### config.mk
export PLATFORM = asap7
export DESIGN_NAME = display_scan_controller
export DESIGN_NICKNAME = d
export VERILOG_FILES = /design/src/rtl/display_scan_controller_pkg.sv /design/src/rtl/display_scan_controller_scan_slot_timer.sv /design/src/rtl/display_scan_controller.sv
export SDC_FILE = /design/constraint.sdc
export NUM_CORES = 1
export LEC_CHECK = 0
export ABC_AREA = 1
export ABC_CLOCK_PERIOD_IN_PS = 245
export CAP_MARGIN = 25
export CORE_MARGIN = 1
export CORE_UTILIZATION = 30
export CORNER = BC
export DETAILED_ROUTE_END_ITERATION = 12
export DONT_BUFFER_PORTS = 1
export PLACE_DENSITY = 0.46
export SETUP_SLACK_MARGIN = 15.0
export SKIP_CTS_REPAIR_TIMING = 1
export SYNTH_ARGS = -nofsm -noshare
export SYNTH_HDL_FRONTEND = slang
export SYNTH_SLANG_ARGS = --single-unit
export TNS_END_PERCENT = 30
### constraint.sdc
# times in ps, capacitances in fF
create_clock -name clk -period 245 [get_ports clk]
set_clock_uncertainty 5 [all_clocks]
set_input_delay 36.75 -clock clk [delete_from_list [all_inputs] [get_ports clk]]
set_output_delay 36.75 -clock clk [all_outputs]
set_load 5 [all_outputs]
### src/rtl/display_scan_controller_pkg.sv
// Shared types and constants for the multiplexed 7-segment scan controller.
// Digit codes above BCD_MAX blank their slot.
package display_scan_controller_pkg;

    typedef enum logic [1:0] {
        IDLE  = 2'd0,
        BLANK = 2'd1,
        DRIVE = 2'd2
    } scan_state_t;

    localparam logic [3:0] BCD_MAX = 4'd9;

    localparam int MAX_DIGITS = 8;

    // Slice the low NUM_DIGITS bits for the all-anodes-off pattern.
    localparam logic [MAX_DIGITS-1:0] AN_OFF = '1;

endpackage

### src/rtl/display_scan_controller_scan_slot_timer.sv
// Slot counter for one digit period: flags the end of blanking and of the slot.
// Wraps at REFRESH_DIV-1; clr holds it at zero.
module scan_slot_timer
    import display_scan_controller_pkg::*;
#(
    parameter int REFRESH_DIV  = 1000,
    parameter int BLANK_CYCLES = 2
) (
    input  logic clk,
    input  logic rst_n,
    input  logic clr,
    output logic blank_end,
    output logic slot_end
);

    localparam int CW = $clog2(REFRESH_DIV);

    logic [CW-1:0] count;

    assign blank_end = (count == CW'(BLANK_CYCLES - 1));
    assign slot_end  = (count == CW'(REFRESH_DIV - 1));

    always_ff @(posedge clk) begin
        if (!rst_n || clr) begin
            count <= '0;
        end else if (slot_end) begin
            count <= '0;
        end else begin
            count <= count + 1'b1;
        end
    end

endmodule

### src/rtl/display_scan_controller.sv
// Time-multiplexed BCD digit scanner for a common-anode display.
// Double-buffered data, per-slot blanking and leading-zero suppression.
module display_scan_controller
    import display_scan_controller_pkg::*;
#(
    parameter int NUM_DIGITS   = 4,
    parameter int REFRESH_DIV  = 1000,
    parameter int BLANK_CYCLES = 2,
    parameter int LZ_BLANK     = 1
) (
    input  logic                    clk,
    input  logic                    rst_n,
    input  logic                    enable,
    input  logic                    load,
    input  logic [4*NUM_DIGITS-1:0] digit_data,
    input  logic [NUM_DIGITS-1:0]   dp_data,
    output logic [3:0]              seg_bcd,
    output logic [NUM_DIGITS-1:0]   an,
    output logic                    dp_out,
    output logic                    frame_done,
    output logic                    update_pending
);

    localparam int PW = (NUM_DIGITS > 2) ? $clog2(NUM_DIGITS) : 1;

    localparam logic [NUM_DIGITS-1:0] AN_IDLE  = AN_OFF[NUM_DIGITS-1:0];
    localparam logic [NUM_DIGITS-1:0] AN_ONE   = NUM_DIGITS'(1);
    localparam logic [PW-1:0]         PTR_LAST = PW'(NUM_DIGITS - 1);

    typedef logic [NUM_DIGITS-1:0][3:0] digits_t;

    scan_state_t state;
    scan_state_t nxt_state;

    logic [PW-1:0] ptr;
    logic [PW-1:0] nxt_ptr;

    digits_t in_digits;
    digits_t active;
    digits_t shadow;
    digits_t nxt_active;
    digits_t nxt_shadow;

    logic [NUM_DIGITS-1:0] active_dp;
    logic [NUM_DIGITS-1:0] shadow_dp;
    logic [NUM_DIGITS-1:0] nxt_active_dp;
    logic [NUM_DIGITS-1:0] nxt_shadow_dp;
    logic [NUM_DIGITS-1:0] blank_mask;

    logic nxt_pending;
    logic blank_end;
    logic slot_end;
    logic timer_clr;
    logic boundary;
    logic bypass;
    logic hi_zero;
    logic drive_next;

    assign in_digits = digit_data;

    assign timer_clr = !enable || (state == IDLE);

    assign boundary = enable && (state == DRIVE)
                   && slot_end && (ptr == PTR_LAST);

    // Safe moments to touch active: display dark or frame just ended.
    assign bypass = (state == IDLE) || boundary;

    scan_slot_timer #(
        .REFRESH_DIV  (REFRESH_DIV),
        .BLANK_CYCLES (BLANK_CYCLES)
    ) u_timer (
        .clk       (clk),
        .rst_n     (rst_n),
        .clr       (timer_clr),
        .blank_end (blank_end),
        .slot_end  (slot_end)
    );

    always_comb begin
        nxt_state = state;
        nxt_ptr   = ptr;
        unique case (state)
            IDLE: begin
                nxt_ptr = '0;
                if (enable) begin
                    nxt_state = BLANK;
                end
            end
            BLANK: begin
                if (blank_end) begin
                    nxt_state = DRIVE;
                end
            end
            DRIVE: begin
                if (slot_end) begin
                    nxt_state = BLANK;
                    nxt_ptr   = (ptr == PTR_LAST) ? '0 : ptr + 1'b1;
                end
            end
            default: begin
                nxt_state = IDLE;
                nxt_ptr   = '0;
            end
        endcase
        if (!enable) begin
            nxt_state = IDLE;
            nxt_ptr   = '0;
        end
    end

    always_comb begin
        nxt_active    = active;
        nxt_active_dp = active_dp;
        nxt_shadow    = shadow;
        nxt_shadow_dp = shadow_dp;
        nxt_pending   = update_pending;
        unique case (1'b1)
            load && bypass: begin
                nxt_active    = in_digits;
                nxt_active_dp = dp_data;
                nxt_shadow    = in_digits;
                nxt_shadow_dp = dp_data;
                nxt_pending   = 1'b0;
            end
            load && !bypass: begin
                nxt_shadow    = in_digits;
                nxt_shadow_dp = dp_data;
                nxt_pending   = 1'b1;
            end
            !load && bypass && update_pending: begin
                nxt_active    = shadow;
                nxt_active_dp = shadow_dp;
                nxt_pending   = 1'b0;
            end
            default: begin
            end
        endcase
    end

    // Walk down from the top digit; hi_zero stays set while all so far are 0.
    always_comb begin
        hi_zero    = 1'b1;
        blank_mask = '0;
        for (int i = NUM_DIGITS - 1; i >= 0; i--) begin
            hi_zero = hi_zero && (nxt_active[i] == 4'd0);
            blank_mask[i] = (nxt_active[i] > BCD_MAX)
                         || ((LZ_BLANK != 0) && (i != 0) && hi_zero);
        end
    end

    assign drive_next = (nxt_state == DRIVE) && !blank_mask[nxt_ptr];

    always_ff @(posedge clk) begin
        if (!rst_n) begin
            state          <= IDLE;
            ptr            <= '0;
            active         <= '0;
            active_dp      <= '0;
            shadow         <= '0;
            shadow_dp      <= '0;
            update_pending <= 1'b0;
            seg_bcd        <= '0;
            an             <= AN_IDLE;
            dp_out         <= 1'b0;
            frame_done     <= 1'b0;
        end else begin
            state          <= nxt_state;
            ptr            <= nxt_ptr;
            active         <= nxt_active;
            active_dp      <= nxt_active_dp;
            shadow         <= nxt_shadow;
            shadow_dp      <= nxt_shadow_dp;
            update_pending <= nxt_pending;
            seg_bcd        <= nxt_active[nxt_ptr];
            an             <= drive_next ? ~(AN_ONE << nxt_ptr) : AN_IDLE;
            dp_out         <= drive_next && nxt_active_dp[nxt_ptr];
            frame_done     <= boundary;
        end
    end

endmodule

==> flow_summary.json, run 1 <==
{
  "reg2reg_slack_ps": -24,
  "leakage_nw": 43.86,
  "rr_worst_depth": 15,
  "power_density_mw_per_mm2": 13780,
  "place.gp.congestion": 0.5254,
  "drt_iter0_drc": 51,
  "die_h_um": 15.19,
  "synthTopCellsByArea": "DFFHQNx1 36%, NAND2x1 7.9%, NOR2x1 7.4%, NAND3x1 7.1%, INVx1 5.8%",
  "cts_tree": "built",
  "synth_seq_cells": 65,
  "clk_pin_slew_ps": 17,
  "ys.flop_type": "DFFHQNx1",
  "yosys.area.top_type_share": 0.3631,
  "grt_pass1_vias": 3285,
  "placed_area_um2": 61.34,
  "r2r_start": "state[0]",
  "internal_power_mw": 0.6639,
  "grt-ovfl-total": 0,
  "n_fill_cell": 863,
  "vdd_drop_max_v": 0.003106,
  "p_sw_frac": 0.2737,
  "cp.arrival_ps": 299,
  "cts-root-buf": "BUFx4",
  "period_share": 1.098,
  "fin_crit_ps": 269.0,
  "hp-start": "digit_data[4]",
  "nets": 568,
  "multi_input_area_um2": 28.84,
  "top_level_ports": 35,
  "stdcell_area_um2": 66.34,
  "cp_max_fo": 5,
  "initial_core_util": 0.3069,
  "cts_buffers": 9,
  "cts.path.max_buffers": 2,
  "final-seq-area_um2": 18.98,
  "grtUsageTotal": 0.06080,
  "comb_power_share": 0.179,
  "num_vias": 3737,
  "drv_cap": 0,
  "worstMarginPinSlew_ps": 84.79,
  "antenna_left": 0,
  "cp.required_ps": 275,
  "grt_max_degree": 37,
  "crit_path_end_kind": "register",
  "critPathLaunchType": "register",
  "portBuffers": 0,
  "drv_slew": 0,
  "syn_nets": 446,
  "antenna_cells": 0,
  "postSynthAreaPerCell_um2": 0.1237,
  "relSlewSlack": 0.7350,
  "cts_sinks": 65,
  "switchingPower_mw": 0.2502,
  "violations": "setup timing",
  "netlist_area_um2": 52.20,
  "drive_gt1_frac": 0.4007,
  "ys_seq_area_frac": 0.3631,
  "drt-pass1-iter-count": 3,
  "seqPwrFrac": 0.470,
  "use_m3": 0.09796,
  "slowest_stage": "DFFHQNx2",
  "htree_levels": 3,
  "wirelength_um": 1121,
  "dp.cells": 587,
  "min_path_cells": 2,
  "dp_hpwl_um": 867.3,
  "whs_endpoint": "shadow[4]",
  "cpPeakStageDelay_ps": 54,
  "avgViaCountPerCell": 5.794,
  "core_um2": 170.1,
  "crit_chain": "INVx4 > NOR2x2 > NAND2x1 > NOR2x1 > AOI21x1 > BUFx6f > BUFx6f > OAI21x1 > NAND3x1 > NOR2x1 > NOR2x1 > NOR2x2 > NAND2x2 > NOR2x2 > NAND3x1",
  "fin_ws_ps": -24.02,
  "insertion_delay_ps": 47,
  "status": "finished, violations left",
  "grt_pass1_wl_um": 1704,
  "final_cells": 645,
  "die_w_um": 15.19,
  "whs_ps": 3.867,
  "pre_cts_ws_ps": -22.06,
  "syn_inst": 422,
  "die_area_um2": 230.7,
  "reg2reg_to": "an[1]",
  "yosys.cell_types.count": 28,
  "grt.busiest_layer": "M2",
  "grt_use_m2": 0.1558,
  "synth_area_leader_cell": "DFFHQNx1",
  "hold_viol_final": 0,
  "row_count": 48,
  "wire_per_inst_um": 1.738,
  "crit_type": "reg2reg",
  "rsz0062_at_grt": "yes",
  "drc": 0,
  "m4_usage": 0.02087,
  "hp-class": "in2reg",
  "clkPwrFrac": 0.351,
  "yosysWarnings": 1,
  "setup_violations": 8,
  "synthToLayoutAreaGrowth_pct": 27.10,
  "async_reset_ff_frac": 0,
  "fmax_mhz": 3717
}
[flip-flops by register name, indices dropped and copies added (netlist names)]
| register | flops |
|---|---|
| dp_out | 1 |
| active | 16 |
| u_timer.count | 10 |
| ptr | 2 |
| an | 4 |
| shadow_dp | 4 |
| state | 2 |
| active_dp | 4 |
| seg_bcd | 4 |
| update_pending | 1 |
| frame_done | 1 |
| shadow | 16 |
[worst max-delay path by stage]
stage / startpoint / endpoint / slack [ps]
3_3_place_gp: u_timer.count[7] / an[1] / -18
6_report: state[0] / an[1] / -24
5_1_grt: state[0] / an[1] / -35
2_1_floorplan: state[0] / an[0] / -30
3_5_place_dp: u_timer.count[7] / an[1] / -22
4_1_cts: u_timer.count[7] / an[1] / -27
[worst max-delay path: cells and delay by family, from the launching register on]
family,cells,cell delay [ps]
AOI/OAI and AO/OA,2,28
and+or+nand+nor,10,125
buffers and inverters,3,42
DFF,1,54
[power by group through the flow]
stage / sequential [mW] / combinational, mW / clock [mW]
final: 0.430 / 0.164 / 0.321
after global routing: 0.430 / 0.172 / 0.342
after CTS: 0.430 / 0.146 / 0.327
after detailed placement: 0.444 / 0.146 / 0
after global placement: 0.444 / 0.146 / 0
after floorplan: 0.443 / 0.114 / 0
[cells by family after synthesis]
group / count (synthesis) / share of synthesized area
AOI/OAI and AO/OA: 87 / 0.1880
and+or+nand+nor: 183 / 0.3634
DFF: 65 / 0.3631
buffers and inverters: 87 / 0.08547
[area by class of cell]
class,instances,share of cell area
flip-flops and latches,65,0.2862
clock buffers,13,0.02374
multi-input cells,270,0.4347
repair buffers,125,0.1600
inverters,73,0.04945
clock inverters,3,0.003736
well taps,96,0.04220
[per-stage QoR]
| stage | util | TNS [ps] | power (mW) |
|---|---|---|---|
| floorplan | - | -162.0 | 0.5571 |
| global placement | 0.3607 | -116.5 | 0.5891 |
| detailed placement | 0.3607 | -138.3 | 0.5892 |
| CTS | 0.3714 | -157.6 | 0.9032 |
| global route | 0.3901 | -213.6 | 0.9441 |
| finish | 0.3901 | -126.2 | 0.9141 |
[Yosys cell counts, drive strengths merged (2+ instances only)]
master   n
INV     73
DFFHQN  65
NOR2    55
NAND2   51
AND2    29
NAND3   23
AOI21   20
AND3    17
OA21    17
OAI21   15
BUF     14
AO21    12
OA211   10
AO22     8
NOR3     5
AOI22    2
[placed cells by master, fill, tap and decap left out, drive strengths merged]
| master | n |
|---|---|
| OAI21 | 15 |
| AOI22 | 2 |
| OAI22 | 1 |
| AND4 | 1 |
| NOR3 | 5 |
| NOR2 | 55 |
| AND3 | 17 |
| AO21 | 12 |
| DFFHQN | 65 |
| INV | 76 |
| AO221 | 1 |
| OR3 | 1 |
| OA211 | 10 |
| AOI21 | 20 |
| AND2 | 29 |
| NAND3 | 23 |
| OA22 | 1 |
| BUF | 138 |
| OA21 | 17 |
| AND5 | 1 |
| AO22 | 8 |
| NAND2 | 51 |
[routing by layer]
| metal | part of all wire | wire length, µm |
|---|---|---|
| M5 | 0.029 | 33 |
| M6 | 0 | 0 |
| M7 | 0 | 0 |
| M4 | 0.055 | 62 |
| M2 | 0.49 | 551 |
| M3 | 0.42 | 475 |
Power figures use the tool's default switching activity.
==> run 2, diff against run 1 <==
CORE_MARGIN = 1.2   (was 1)
==> flow_summary.json, run 2 (synthesis results as in run 1) <==
{
  "place.gp.congestion": 0.5443,
  "cp.required_ps": 276,
  "drt_iter0_drc": 21,
  "hp-class": "in2reg",
  "power_density_mw_per_mm2": 13630,
  "grt-ovfl-total": 0,
  "initial_core_util": 0.3069,
  "worstMarginPinSlew_ps": 92.97,
  "whs_ps": 3.635,
  "drv_slew": 0,
  "hold_viol_final": 0,
  "cp_num_buf_inv": 2,
  "fmax_mhz": 3729,
  "cpPeakStageDelay_ps": 51,
  "crit_type": "reg2reg",
  "drt-pass1-iter-count": 2,
  "cts_sinks": 65,
  "core_um2": 170.1,
  "wl_m4_um": 57,
  "leakage_nw": 43.58,
  "comb_power_share": 0.180,
  "rsz0062_at_grt": "yes",
  "crit_path_end_kind": "register",
  "row_count": 48,
  "synthToLayoutAreaGrowth_pct": 26.57,
  "violations": "setup timing",
  "fin_tns_setup_ps": -139.6,
  "nets": 565,
  "antenna_cells": 0,
  "final_common_cell": "BUFx3",
  "wirelength_um": 1108,
  "worst_path_most_repeated_cell": "NOR2x2",
  "top_regs": "active (16), shadow (16), u_timer.count (10)",
  "grt_pass1_wl_um": 1699,
  "switchingPower_mw": 0.2507,
  "setup_violations": 8,
  "wl_m2_um": 514,
  "dp_hpwl_um": 830.4,
  "antenna_left": 0,
  "drive_gt1_frac": 0.3974,
  "p_total_mw": 0.9006,
  "die_area_um2": 243.0,
  "cts_buffers": 9,
  "vdd_drop_max_v": 0.003017,
  "htree_levels": 3,
  "die_w_um": 15.59,
  "critPathLaunchType": "register",
  "wire_per_inst_um": 1.726,
  "stdcell_area_um2": 66.06,
  "seqPwrFrac": 0.477,
  "portBuffers": 0,
  "drv_cap": 0,
  "insertion_delay_ps": 48,
  "cpLargestDelayFamily": "simple AND/OR/NAND/NOR gates",
  "fin_crit_ps": 268.2,
  "cts.path.max_buffers": 2,
  "slowest_stage": "DFFHQNx2",
  "clk_pin_slew_ps": 17,
  "cp_max_fo": 5,
  "top_level_ports": 35,
  "final_cell_mix": "79 x BUFx3, 69 x INVx1, 63 x DFFHQNx1",
  "grt_max_degree": 37,
  "fin_ws_ps": -23.17,
  "cp.arrival_ps": 299,
  "placed_area_um2": 60.55,
  "fin_util": 0.3885,
  "drc": 0,
  "cts-root-buf": "BUFx4",
  "p_sw_frac": 0.2783,
  "clkPwrFrac": 0.343,
  "num_vias": 3749,
  "status": "finished, violations left",
  "crit_chain": "INVx4 > NOR2x2 > NAND2x1 > NOR2x1 > AOI21x1 > BUFx3 > NOR2x2 > NAND2x1 > NAND3x1 > NOR2x1 > NOR2x1 > NOR2x2 > NAND2x2 > NOR2x2 > NAND3x1",
  "die_h_um": 15.59,
  "internal_power_mw": 0.6499,
  "m3_wirelength_um": 500,
  "grtUsageTotal": 0.05549,
  "grt_pass1_vias": 3403,
  "cts_tree": "built",
  "relSlewSlack": 0.7095,
  "period_share": 1.095,
  "avgViaCountPerCell": 5.840
}
run 2: per-stage QoR:
step	setup WS (ps)	std cells
after global routing	-32.55	642
after detailed placement	-28.65	578
after floorplan	-29.84	422
after global placement	-27.20	578
after CTS	-33.31	594
final	-23.17	642
run 2: final timing paths:
kind                                     start           end  slack (ps)  cells past startpoint
worst max-delay path                  state[0]         an[0]         -23                     15
worst max register to register        state[0]         an[0]         -23                     15
worst min-delay path            digit_data[15]    shadow[15]           4                      2
worst min register to register    shadow_dp[3]  shadow_dp[3]          40                      2
run 2: power by group through the flow:
| stage | sequential (mW) | combinational [mW] | clock [mW] |
|---|---|---|---|
| finish | 0.429 | 0.162 | 0.309 |
| CTS | 0.430 | 0.140 | 0.315 |
| global placement | 0.443 | 0.140 | 0 |
| global route | 0.430 | 0.171 | 0.328 |
| detailed placement | 0.443 | 0.140 | 0 |
| floorplan | 0.443 | 0.114 | 0 |
run 2: metal layers:
| layer | track usage | vias up | part of all wire |
|---|---|---|---|
| M1 | - | 1582 | - |
| M2 | 0.1342 | 2021 | 0.46 |
| M3 | 0.09632 | 114 | 0.45 |
| M4 | 0.01925 | 32 | 0.051 |
| M5 | 0.02388 | 0 | 0.032 |
| M6 | 0 | 0 | 0 |
| M7 | 0 | - | 0 |
run 2: area by class of cell:
cell class,count,area (µm²)
inverters,73,3.281
well taps,96,2.799
repair buffers,122,10.41
clock inverters,3,0.2479
fillers,888,104.0
flip-flops and latches,65,18.98
multi-input cells,270,28.84
clock buffers,13,1.502
==> run 3, diff against run 2 <==
CORE_UTILIZATION = 59   (was 30)
CTS_BUF_LIST = BUFx8_ASAP7_75t_R   (was not set)
PLACE_DENSITY = 0.78   (was 0.46)
==> flow_summary.json, run 3 (synthesis results as in run 1) <==
{
  "final_common_cell": "BUFx3",
  "cts.path.max_buffers": 2,
  "htree_levels": 3,
  "initial_core_util": 0.6086,
  "synthToLayoutAreaGrowth_pct": 23.88,
  "drive_gt1_frac": 0.3788,
  "seqPwrFrac": 0.451,
  "worst_path_most_repeated_cell": "NOR2x2",
  "comb_power_share": 0.162,
  "hp-start": "rst_n",
  "grtUsageTotal": 0.09033,
  "die_h_um": 11.81,
  "r2r_start": "state[0]",
  "startpoint": "state[0]",
  "whs_ps": 2.885,
  "grt_pass1_wl_um": 1611,
  "cpPeakStageDelay_ps": 53,
  "cts_sinks": 65,
  "crit_chain": "INVx4 > NOR2x2 > NAND2x1 > NOR2x1 > AOI21x1 > BUFx6f > NOR2x2 > BUFx3 > OAI21x1 > NAND3x1 > NOR2x1 > NOR2x2 > NAND2x2 > NOR2x2 > NAND3x1",
  "portBuffers": 0,
  "rr_worst_depth": 15,
  "cp_num_buf_inv": 3,
  "stdcell_area_um2": 64.66,
  "die_w_um": 11.81,
  "nets": 547,
  "p_sw_frac": 0.2759,
  "drv_slew": 0,
  "status": "finished, violations left",
  "hp-class": "in2reg",
  "avgViaCountPerCell": 6.349,
  "cts_tree": "built",
  "rsz0062_at_grt": "yes",
  "critPathLaunchType": "register",
  "core_um2": 85.76,
  "fin_util": 0.7540,
  "grt_pass1_vias": 3532,
  "vdd_drop_max_v": 0.005491,
  "die_area_um2": 139.4,
  "cp_max_fo": 7,
  "antenna_cells": 0,
  "period_share": 1.078,
  "cpLargestDelayFamily": "simple AND/OR/NAND/NOR gates",
  "top_regs": "active (16), shadow (16), u_timer.count (10)",
  "cp.required_ps": 269,
  "clk_pin_slew_ps": 13,
  "p_total_mw": 0.9581,
  "num_vias": 3784,
  "power_density_mw_per_mm2": 14820,
  "crit_path_end_kind": "register",
  "endpoint": "an[1]",
  "wire_per_inst_um": 1.696,
  "drt_iter0_drc": 61,
  "drc": 0,
  "fin_crit_ps": 264.1,
  "final_cells": 596,
  "internal_power_mw": 0.6937,
  "drt-pass1-iter-count": 4,
  "dp_hpwl_um": 758.6,
  "dp.cells": 554,
  "reg2reg_to": "an[1]",
  "place.gp.congestion": 0.5603,
  "hold_viol_final": 0,
  "setup_violations": 7,
  "cts-root-buf": "BUFx8",
  "wirelength_um": 1011,
  "antenna_left": 0,
  "clkPwrFrac": 0.387,
  "slowest_stage": "DFFHQNx2",
  "fmax_mhz": 3786,
  "worstMarginPinSlew_ps": 65.93,
  "leakage_nw": 43.80,
  "top_level_ports": 35,
  "grt-ovfl-total": 0,
  "fin_ws_ps": -19.14,
  "path_depth": 15,
  "cp.arrival_ps": 288,
  "crit_type": "reg2reg",
  "relSlewSlack": 0.7940,
  "placed_area_um2": 60.08,
  "drv_cap": 0,
  "reg2reg_slack_ps": -19,
  "insertion_delay_ps": 41,
  "violations": "setup timing",
  "switchingPower_mw": 0.2644,
  "grt_max_degree": 37,
  "cts_buffers": 9,
  "final_cell_mix": "78 x BUFx3, 69 x INVx1, 63 x DFFHQNx1",
  "row_count": 34
}
[run 3: through the flow]
| stage | setup TNS, ps | setup slack, ps |
|---|---|---|
| floorplan | -162.0 | -29.84 |
| global placement | -89.64 | -17.86 |
| detailed placement | -120.1 | -23.58 |
| CTS | -138.8 | -27.25 |
| global route | -162.3 | -26.88 |
| finish | -103.6 | -19.14 |
[run 3: worst reg2reg max path, delay by kind of cell, from the launching register on]
family	cells	stage delay, ps
flip-flops	1	53
AO/OA/AOI/OAI	2	27
AND/OR/NAND/NOR	10	121
buffers and inverters	3	46
[run 3: routing by layer]
metal  vias to the layer above  wire [µm]  part of all wire  track usage
M1                        1546          -                 -            -
M2                        2048        389              0.38       0.1981
M3                         162        510              0.50       0.1842
M4                          28         80             0.079      0.02575
M5                           0         30             0.030      0.03138
M6                           0          0                 0            0
M7                           -          0                 0            0
[run 3: power by group through the flow]
stage | sequential (mW) | clock (mW) | combinational [mW]
floorplan | 0.443 | 0 | 0.114
global placement | 0.443 | 0 | 0.139
detailed placement | 0.444 | 0 | 0.140
CTS | 0.432 | 0.373 | 0.141
global route | 0.433 | 0.384 | 0.162
finish | 0.432 | 0.371 | 0.155
[run 3: area by class of cell]
type	count	area (µm²)
Clock buffer	10	1.750
Clock inverter	6	0.5103
Fill cell	430	21.10
Inverter	73	3.281
Multi-Input combinational cell	270	28.96
Sequential cell	65	18.98
Tap cell	68	1.983
Timing Repair Buffer	104	9.200
[run 3: how the worst min path moves through the flow]
stage	to	cells after the start	slack, ps
final	shadow[5]	2	3
after global routing	shadow[5]	2	0.3
after CTS	shadow[10]	1	-13
after detailed placement	shadow[10]	1	30
after global placement	shadow[10]	1	30
after floorplan	u_timer.count[6]	1	35
